## config.mk

```make
export PLATFORM = asap7
export DESIGN_NAME = hci_datamover_core
export DESIGN_NICKNAME = d
export VERILOG_FILES = /design/src/rtl/hci_datamover_core.sv
export SDC_FILE = /design/constraint.sdc
export NUM_CORES = 1
export LEC_CHECK = 0
export BUFFER_PORTS_ARGS = -buffer_cell BUFx2_ASAP7_75t_R
export CORE_MARGIN = 1
export CORE_UTILIZATION = 45
export CORNER = BC
export DETAILED_ROUTE_END_ITERATION = 10
export GPL_TIMING_DRIVEN = 0
export PLACE_DENSITY_LB_ADDON = 0.08
export SYNTH_ARGS = -nofsm -noshare
export SYNTH_HDL_FRONTEND = slang
export SYNTH_SLANG_ARGS = --single-unit
```

## constraint.sdc

```tcl
# times in ps, capacitances in fF
create_clock -name clk_i -period 290 [get_ports clk_i]
set_clock_uncertainty 15 [all_clocks]
set_input_delay 58 -clock clk_i [delete_from_list [all_inputs] [get_ports clk_i]]
set_output_delay 58 -clock clk_i [all_outputs]
set_load 1 [all_outputs]
```

## src/rtl/hci_datamover_core.sv

```systemverilog
// hci_datamover_core: word-granular TCDM copy engine, LEN words from SRC to DST over one req/gnt + r_valid master port.
// Latency: len=0 -> done_o one cycle after start_i; otherwise one read plus one write handshake per word, pipelined.
// Backpressure: a request stays frozen until gnt; reads stop while (reads in flight + buffered words) reaches DEPTH.
// Ports: start_i/src_addr_i/dst_addr_i/len_i launch a copy; busy_o/done_o report progress;
//        tcdm_* is the TCDM master (request side plus in-order response side); checksum_o is the running write sum.
// Optional feature: define DATAMOVER_CHECKSUM_EN to sum every granted write word into checksum_o (else tied to 0).
module hci_datamover_core #(
  parameter int DW    = 32,
  parameter int AW    = 32,
  parameter int BW    = 8,
  parameter int LEN_W = 16,
  parameter int DEPTH = 4
) (
  input  logic             clk_i,
  input  logic             rst_i,
  input  logic             start_i,
  input  logic [AW-1:0]    src_addr_i,
  input  logic [AW-1:0]    dst_addr_i,
  input  logic [LEN_W-1:0] len_i,
  output logic             busy_o,
  output logic             done_o,
  output logic             tcdm_req_o,
  input  logic             tcdm_gnt_i,
  output logic [AW-1:0]    tcdm_add_o,
  output logic             tcdm_wen_o,
  output logic [DW/BW-1:0] tcdm_be_o,
  output logic [DW-1:0]    tcdm_data_o,
  input  logic [DW-1:0]    tcdm_r_data_i,
  input  logic             tcdm_r_valid_i,
  output logic [DW-1:0]    checksum_o
);
  localparam int DPW = $clog2(DEPTH);
  localparam int TPW = $clog2(DEPTH * 2);
  localparam int CW  = DPW + 1;
  localparam int TCW = TPW + 1;
  localparam logic [AW-1:0] STEP = AW'(DW / 8);

  typedef enum logic [1:0] {IDLE, RUN, DRAIN, FINISH} state_t;
  state_t state_q, state_d;

  logic [AW-1:0]    src_q, dst_q;
  logic [LEN_W-1:0] rd_left_q, wr_left_q;
  logic [CW-1:0]    rif_q;                // reads granted, response not yet returned

  // frozen copy of a request that was presented but not yet granted
  logic             pend_q;
  logic [AW-1:0]    hold_add_q;
  logic             hold_wen_q;
  logic [DW-1:0]    hold_dat_q;

  // read-data FIFO and in-order response tag FIFO (tag 1 = read, 0 = write)
  logic [DW-1:0]    dmem [DEPTH];
  logic [DPW-1:0]   d_wp, d_rp;
  logic [CW-1:0]    d_cnt;
  logic             tmem [DEPTH*2];
  logic [TPW-1:0]   t_wp, t_rp;
  logic [TCW-1:0]   t_cnt;

  logic             req_c, wen_c;
  logic [AW-1:0]    add_c;
  logic [DW-1:0]    dat_c;
  logic [CW:0]      credit_used;
  logic             can_issue, issue_wr, issue_rd;
  logic             gnt_fire, wr_fire, rd_fire, tag_pop, resp_rd, start_ok;

  // Writes win so the buffer drains first; a read also needs a free data slot for its response.
  assign credit_used = {1'b0, rif_q} + {1'b0, d_cnt};
  assign can_issue   = (state_q == RUN) && (t_cnt != TCW'(DEPTH * 2));
  assign issue_wr    = can_issue && (d_cnt != '0);
  assign issue_rd    = can_issue && !issue_wr && (rd_left_q != '0) && (credit_used < (CW+1)'(DEPTH));

  always_comb begin
    req_c = 1'b0;
    wen_c = 1'b0;
    add_c = '0;
    dat_c = '0;
    if (pend_q) begin
      req_c = 1'b1;
      wen_c = hold_wen_q;
      add_c = hold_add_q;
      dat_c = hold_dat_q;
    end else if (issue_wr) begin
      req_c = 1'b1;
      add_c = dst_q;
      dat_c = dmem[d_rp];
    end else if (issue_rd) begin
      req_c = 1'b1;
      wen_c = 1'b1;
      add_c = src_q;
    end
  end

  // Request is cut combinationally so it drops in the very cycle reset is raised.
  assign tcdm_req_o  = req_c & ~rst_i;
  assign tcdm_wen_o  = wen_c;
  assign tcdm_add_o  = add_c;
  assign tcdm_data_o = dat_c;
  assign tcdm_be_o   = '1;

  assign gnt_fire = tcdm_req_o & tcdm_gnt_i;
  assign wr_fire  = gnt_fire & ~wen_c;
  assign rd_fire  = gnt_fire & wen_c;
  assign tag_pop  = tcdm_r_valid_i & (t_cnt != '0);   // responses with no outstanding tag are stale
  assign resp_rd  = tag_pop & tmem[t_rp];
  assign start_ok = (state_q == IDLE) & start_i;

  assign busy_o = (state_q == RUN) || (state_q == DRAIN);
  assign done_o = (state_q == FINISH);

  always_comb begin
    state_d = state_q;
    case (state_q)
      IDLE:    if (start_i) state_d = (len_i != '0) ? RUN : FINISH;
      RUN:     if (wr_fire && (wr_left_q == LEN_W'(1))) state_d = DRAIN;
      DRAIN:   if (t_cnt == '0) state_d = FINISH;
      FINISH:  state_d = IDLE;
      default: state_d = IDLE;
    endcase
  end

  always_ff @(posedge clk_i) begin
    if (resp_rd)  dmem[d_wp] <= tcdm_r_data_i;
    if (gnt_fire) tmem[t_wp] <= wen_c;
  end

  always_ff @(posedge clk_i) begin
    if (rst_i) begin
      state_q    <= IDLE;
      src_q      <= '0;
      dst_q      <= '0;
      rd_left_q  <= '0;
      wr_left_q  <= '0;
      rif_q      <= '0;
      pend_q     <= 1'b0;
      hold_add_q <= '0;
      hold_wen_q <= 1'b0;
      hold_dat_q <= '0;
      d_wp       <= '0;
      d_rp       <= '0;
      d_cnt      <= '0;
      t_wp       <= '0;
      t_rp       <= '0;
      t_cnt      <= '0;
    end else begin
      state_q <= state_d;
      if (start_ok) begin
        src_q     <= src_addr_i;
        dst_q     <= dst_addr_i;
        rd_left_q <= len_i;
        wr_left_q <= len_i;
      end
      if (rd_fire) begin
        src_q     <= src_q + STEP;
        rd_left_q <= rd_left_q - LEN_W'(1);
      end
      if (wr_fire) begin
        dst_q     <= dst_q + STEP;
        wr_left_q <= wr_left_q - LEN_W'(1);
      end
      pend_q <= req_c & ~tcdm_gnt_i;
      if (!pend_q) begin
        hold_add_q <= add_c;
        hold_wen_q <= wen_c;
        hold_dat_q <= dat_c;
      end
      case ({rd_fire, resp_rd})
        2'b10:   rif_q <= rif_q + CW'(1);
        2'b01:   rif_q <= rif_q - CW'(1);
        default: ;
      endcase
      if (resp_rd) d_wp <= d_wp + DPW'(1);
      if (wr_fire) d_rp <= d_rp + DPW'(1);
      case ({resp_rd, wr_fire})
        2'b10:   d_cnt <= d_cnt + CW'(1);
        2'b01:   d_cnt <= d_cnt - CW'(1);
        default: ;
      endcase
      if (gnt_fire) t_wp <= t_wp + TPW'(1);
      if (tag_pop)  t_rp <= t_rp + TPW'(1);
      case ({gnt_fire, tag_pop})
        2'b10:   t_cnt <= t_cnt + TCW'(1);
        2'b01:   t_cnt <= t_cnt - TCW'(1);
        default: ;
      endcase
    end
  end

`ifdef DATAMOVER_CHECKSUM_EN
  logic [DW-1:0] csum_q;
  always_ff @(posedge clk_i) begin
    if (rst_i)         csum_q <= '0;
    else if (start_ok) csum_q <= '0;
    else if (wr_fire)  csum_q <= csum_q + tcdm_data_o;
  end
  assign checksum_o = csum_q;
`else
  assign checksum_o = '0;
`endif

endmodule

```

# After elaboration in Yosys (flattened, before gate mapping)
# Memory sizes are Yosys's and may differ from the RTL's. A register that Yosys moved wholly into a read port is not among the register bits.
# Index checks and enable logic that the tools add are counted.
[classes] n_bitwise=11 multipliers=0 reduce_logical=20 add_sub_neg=15 n_eq_ne=14 div=0 magnitude_cmp=1 muxes=33 shift=0
[ops] cell="$mux 32" n=9
[ops] cell="$add 32x3->32 const B" n=2
[ops] cell="$mux 16" n=3
[ops] cell="$reduce_bool 16->1" n=2
[ops] cell="$sub 16x1->16 const B" n=2
[ops] cell="$eq 16x1->1 const B" n=1
[ops] cell="$add 3x1->3 const B" n=4
[ops] cell="$mux 2" n=6
[ops] cell="$pmux 3 s2" n=2
[ops] cell="$eq 2x2->1 const B" n=5
[ops] cell="$reduce_bool 2->1" n=5
[ops] cell="$mux 1" n=9
[ops] cell="$and 1x1->1" n=8
[ops] cell="$eq 2x1->1 const B" n=4
[ops] cell="$pmux 2 s4" n=1
[ops] cell="$pmux 4 s2" n=1
[ops] cell="$logic_and 1x1->1" n=6
[ops] cell="$mux 3" n=2
[ops] cell="$sub 3x1->3 const B" n=2
[ops] cell="$add 2x1->2 const B" n=2
[ops] cell="$add 3x3->4" n=1
[ops] cell="$add 4x1->4 const B" n=1
[ops] cell="$logic_not 4->1" n=1
[ops] cell="$lt 4x3->1 const B" n=1
[ops] cell="11 further kinds" n=14
[totals] output_inout_bits=104 ram_bits=136 regBits=184 input_bits=117 elab_cells=112 latch_bits=0 rom_bits=0 mem_count=2
[mem_list] memory="dmem" words=4 width=32 read_ports=1 rd_ports_with_merged_regs=1 wr=1 line="52" source="logic [DW-1:0] dmem [DEPTH];"
[mem_list] memory="tmem" words=8 width=1 read_ports=1 rd_ports_with_merged_regs=1 wr=1 line="55" source="logic tmem [DEPTH*2];"

# Longest topological paths before layout
[logic_depth] ltp_word=16 mapped_depth=13 mapped_depth_nobuf=10

# Least setup slack after synthesis
# OpenSTA, ideal clock, no wires.
[synth_timing] path_kind="register -> register" from="reg rd_left_q[0]" to="reg rif_q[2]" period_less_slack_ps=325.2 setup_time_ps=15.2 arrival_ps=295.1 path_stages_with_launch=13 setup_slack_ps=-35.2 required_ps=259.8 n_path_buf=2 path_cell_list="DFFHQNx1 AND4x2 AND4x2 OA31x2 OR2x2 BUFx3 BUFx6f NAND2x1 FAx1 INVx1 OR3x1 AOI21x1 AO31x2"
[synth_between] elab_chain_len=11 word_cells_on_any_way=15 cone_classes="eq/ne: 2; mux: 6; bitwise: 3; reduce/logical: 4"
[synth_rtl] element="start, declared" line="42" source="logic [LEN_W-1:0] rd_left_q, wr_left_q;"
[synth_rtl] element="start signal, assigned" line="149" source="rd_left_q <= len_i;"
[synth_rtl] element="start signal, assigned" line="154" source="rd_left_q <= rd_left_q - LEN_W'(1);"
[synth_rtl] element="$reduce_bool 16->1 *" line="70" source="assign issue_rd = can_issue && !issue_wr && (rd_left_q != '0) && (credit_used < (CW+1)'(DEPTH));"
[synth_rtl] element="$logic_and 1x1->1 * (2 in a row)" line="70"
[synth_rtl] element="$mux 1 *" line="86" source="end else if (issue_rd) begin"
[synth_rtl] element="$mux 1" line="82" source="end else if (issue_wr) begin"
[synth_rtl] element="$mux 1" line="77" source="if (pend_q) begin"
[synth_rtl] element="$and 1x1->1" line="94" source="assign tcdm_req_o = req_c & ~rst_i;"
[synth_rtl] element="$and 1x1->1" line="100" source="assign gnt_fire = tcdm_req_o & tcdm_gnt_i;"
[synth_rtl] element="$and 1x1->1 *" line="102" source="assign rd_fire = gnt_fire & wen_c;"
[synth_rtl] element="$eq 2x1->1 / $eq 2x2->1 (equally long branches)" line="166" source="case ({rd_fire, resp_rd})"
[synth_rtl] element="$pmux 3 s2 / $reduce_bool 2->1 (equally long branches)"
[synth_rtl] element="end signal, assigned" line="167" source="2'b10: rif_q <= rif_q + CW'(1);"
[synth_rtl] element="end signal, assigned" line="168" source="2'b01: rif_q <= rif_q - CW'(1);"
[synth_rtl] element="end, declared" line="43" source="logic [CW-1:0] rif_q;"
# Every way passes the cells marked *; elsewhere a longest branch is shown, timed or not.
# A chain may end at the register's enable or synchronous reset.

# Final worst setup path
[layout_timing] from="reg t_cnt[0]" to="out tcdm_add_o[4]"
[layout_between] elab_chain_len=10
[layout_rtl] element="start, declared" line="57" source="logic [TCW-1:0] t_cnt;"
[layout_rtl] element="start signal, assigned" line="181" source="2'b10: t_cnt <= t_cnt + TCW'(1);"
[layout_rtl] element="start signal, assigned" line="182" source="2'b01: t_cnt <= t_cnt - TCW'(1);"
[layout_rtl] element="$ne 4x4->1 *" line="68" source="assign can_issue = (state_q == RUN) && (t_cnt != TCW'(DEPTH * 2));"
[layout_rtl] element="$logic_and 1x1->1 *" line="68"
[layout_rtl] element="$logic_and 1x1->1" line="69" source="assign issue_wr = can_issue && (d_cnt != '0);"
[layout_rtl] element="$logic_not 1->1" line="70"
[layout_rtl] element="$logic_and 1x1->1 (3 in a row)" line="70"
[layout_rtl] element="$mux 32" line="86"
[layout_rtl] element="$mux 32 *" line="82"
[layout_rtl] element="$mux 32 *" line="77"
[layout_rtl] element="end, declared" line="24" source="output logic [AW-1:0] tcdm_add_o,"
# Marks and branches as above.

==> summary.md <==
| Metric | Value |
|---|---|
| Vias after detailed routing | between 15,000 and 20,000 |
| Largest net degree at the start of global routing | 26 |
| Max clock buf depth | 3 |
| Yosys warns | 1 |
| Vias in the first global route | 17,300 |
| Die ar. | about 630 um2 |
| Adder-cell share of the synthesized area | 0.00170 |
| Post-Syn Instances | 1,906 |
| Setup crit end kind | output port |
| Nets | between 2,000 and 3,000 |
| CP Buf/Inv Count | 3 |
| Fillers | about 2,800 |
| CTS tree | done |
| Worst Path Max Fanout | 6 |
| Power Density | roughly 25,000 mW/mm2 |
| Int Pwr | ~5.0 mW |
| Post-route ant nets | 0 |
| CP arrival | roughly 270 ps |
| Final slew viol count | 0 |
| Failing checks | setup timing |
| DR iter-0 viols | between 400 and 500 |
| Post-route clock period utilization | 1.19 |
| Slew headroom | 0.793 |
| Grt ovf | 0 |
| Crit-path cells | AND3x1 -> AO211x2 -> NOR2x2 -> NAND2x2 -> BUFx3 -> OA222x2 -> INVx2 -> BUFx6f |
| Worst min-delay path startpoint | dst_addr_i[11] |
| CTS buffer count | 19 |
| Synth Register Bits | ~330 |
| Die Wd | ~25 um |
| WS Path Type | flop to output port |
| Rows | between 80 and 90 |
| Post-synthesis sequential area ratio | 0.394 |
| Root buffer cell | BUFx8 |
| Worst Path Required | 217 ps |
| Clock group share of total power | 0.190 |
| Final Setup Violations | roughly 150 |
| Die height | approximately 25 um |
| Pwr Total | around 7.5 mW |
| Mean post-synth cell area | around 0.13 um2 |
| Starting Density | 0.455 |
| Max Fclk | 2890 MHz |
| Synth area leaders | DFFHQNx1 (39%), OA21x2 (7.0%), NAND2x1 (6.8%) |
| Combinational power share | 0.433 |
| Largest family of logic cells by synthesized area | compound AO/OA/AOI/OAI gates |
| Finished Core Util | 0.562 |
| LEAKAGE | about 210 nW |
| Dpl hpwl | 4.84 mm |
| Slowest CP cell | DFFHQNx1 |
| Reg power frac | 0.377 |
| FF-to-FF Start | rd_left_q[0]$_SDFFE_PP0P_ |
| XOR/XNOR Fraction of Synth Area | 0.0107 |
| CTS H-tree lvls | 1 |
| Slew @ Worst Pin | between 60 and 70 ps |
| GR Util All Layers | 0.124 |
| Top cell type's share of synthesized area | 0.394 |
| Status | finished with violations |
| Clock Sinks | 325 |
| CP delay by family, top | compound AO/OA/AOI/OAI gates |
| Synth Flop Type | DFFHQNx1 |
| Vias/cell | between 7 and 8 |
| Asr flop ratio synth | 0 |
| Area of the core | 529 um2 |
| WL/cell | between 2 and 3 um |
| Final wirelength | about 7 mm |
| Router iterations before antenna repair | 4 |
| First-pass GRT wire length | roughly 10 mm |
| # IOs | ~220 |
| Area grow syn2layout | 23.5% |
| Min Tclk post-route | ~350 ps |
| ANT cells | 0 |
| DRC | 0 |
| Placer Congestion | between 0.5 and 0.6 |
| Worst-path clk slew | 16 ps |
| Worst min path class | primary input to flop |
| Worst skew pair latency | approximately 71 ps |
| Complex-gate fraction of the synthesized area | 0.270 |
| VDD IR max | ~0.0088 V |
| Slowest stage delay, CP | 41 ps |
| Critical Path Source | t_cnt[0]$_SDFFE_PP0P_ |
| Synthesized area | 241 um2 |
| Commonest non-fill, non-tap cell in the layout | BUFx2 |
| Simple-Gate Fraction of Synth Area | 0.237 |
| Synth unique cells | 45 |
| Setup ws final | -56.5 ps |
| Post-synth top area cell | DFFHQNx1 |
| RSZ-0062 raised after global routing | true |
| Critical Path Start Type | flop |
| Max-Cap Viols | 0 |
| Hold_ws | about 2.4 ps |
| Commonest non-fill, non-tap cells in the layout | BUFx2 (384), DFFHQNx1 (322), NAND2x1 (181), INVx1 (177), NOR2x1 (170) |
| Sw frac | 0.334 |
| Final hold vios | 0 |
| Sw Pwr | about 2.5 mW |
| Fraction of layout instances using a drive strength above 1 | 0.448 |
| IO buf count | around 180 |
==> Yosys cell counts, types with 2 or more instances <==
library cell / instances
FAx1: 2
AND2x2: 68
XOR2x2: 3
AO21x1: 132
AO22x1: 4
OR3x1: 69
BUFx3: 4
OA222x2: 32
INVx1: 193
OR2x2: 21
OAI22x1: 3
XNOR2x2: 12
AO221x1: 4
AOI22x1: 27
AND4x1: 24
OR5x1: 6
NAND2x1: 186
AND4x2: 3
NOR3x1: 5
OA31x2: 4
OA211x2: 87
NOR2x1: 176
DFFHQNx1: 325
AOI211x1: 18
AO32x1: 31
OAI21x1: 7
AO33x2: 3
AND3x1: 44
OR4x1: 23
BUFx2: 160
OA21x2: 164
AND5x1: 5
BUFx6f: 2
AOI21x1: 48
==> area by class of cell <==
type                    instances  area, um2  share of cell area
clock inverters                 6      0.816             0.00275
inverters                     193       8.70              0.0293
repair buffers                432       36.1               0.121
clock buffers                  28       7.77              0.0262
well taps                     170       4.96              0.0167
tie cells                      36       1.57             0.00530
multi-input cells            1220        126               0.426
flip-flops and latches        325       94.8               0.319
plain buffers                 166       16.0              0.0538
==> flip-flops by register name (all words and copies together), names as in the netlist, named ones only <==
name        flops
d_cnt           3
d_rp            2
d_wp            2
dmem          128
dst_q          32
hold_add_q     32
hold_dat_q     32
hold_wen_q      1
pend_q          1
rd_left_q      16
rif_q           3
src_q          32
state_q         2
t_cnt           4
t_rp            3
t_wp            3
tmem            8
wr_left_q      16
==> cell families (layout without fill, tap and decap cells) <==
| group | after synthesis | in the layout |
|---|---|---|
| and+or+nand+nor | 633 | 634 |
| AOI/OAI and AO/OA | 568 | 568 |
| buffers and inverters | 360 | 825 |
| DFF | 325 | 325 |
| xor gates and xnor gates | 16 | 16 |
| adders and majority gates | 2 | 2 |
| other | 2 | 36 |
==> path summary, 6_finish.rpt <==
| kind | to | slack, ps | cells past startpoint |
|---|---|---|---|
| worst max-delay path | tcdm_add_o[4] | -56 | 8 |
| worst min-delay path | dst_q[11]$_SDFFE_PP0P_ | 2 | 4 |
| worst max register to register | rif_q[2]$_SDFFE_PP0P_ | -37 | 15 |
| worst min register to register | tmem[6]$_DFFE_PP_ | 22 | 1 |
==> power groups by stage <==
stage          Sequential (mW)  Combinational [mW]  Clock, mW
2_1_floorplan             2.88                2.27          0
3_3_place_gp              2.91                2.68          0
3_5_place_dp              2.91                2.69          0
4_1_cts                   2.84                3.05       1.43
5_1_grt                   2.86                3.38       1.48
6_report                  2.84                3.26       1.43
==> layer usage <==
metal  global-route usage  wire, um  share of wire
M6                      0         0              0
M2                  0.285      2650           0.38
M5                 0.0215       179          0.026
M7                      0         0              0
M3                  0.268      3510           0.51
M4                 0.0269       602          0.087
==> metrics by stage <==
stage                     area (um2)  worst slack (ps)  instances  setup TNS [ps]
after floorplan                  242             -25.8       1940           -25.8
after global placement           261             -50.1       2293           -3238
after detailed placement         261             -52.8       2293           -3287
after CTS                        288             -57.0       2520           -3422
after global routing             297             -63.5       2576           -5060
final                            297             -56.5       2576           -4260
==> tightest hold or removal path: stages <==
cell and delay, ps:
BUFx2 10, BUFx2 14, AOI22x1 8, AOI21x1 7
==> timing repair <==
item	4_1_cts	5_1_grt
setup buffers	55	35
hold endpoints to repair	183	20
gates cloned	6	9
resized for setup	173	114
pin swaps	19	52
hold buffers	132	15
endpoints found under the setup margin	179	254
No activity file was read; power rests on OpenSTA's default activity.
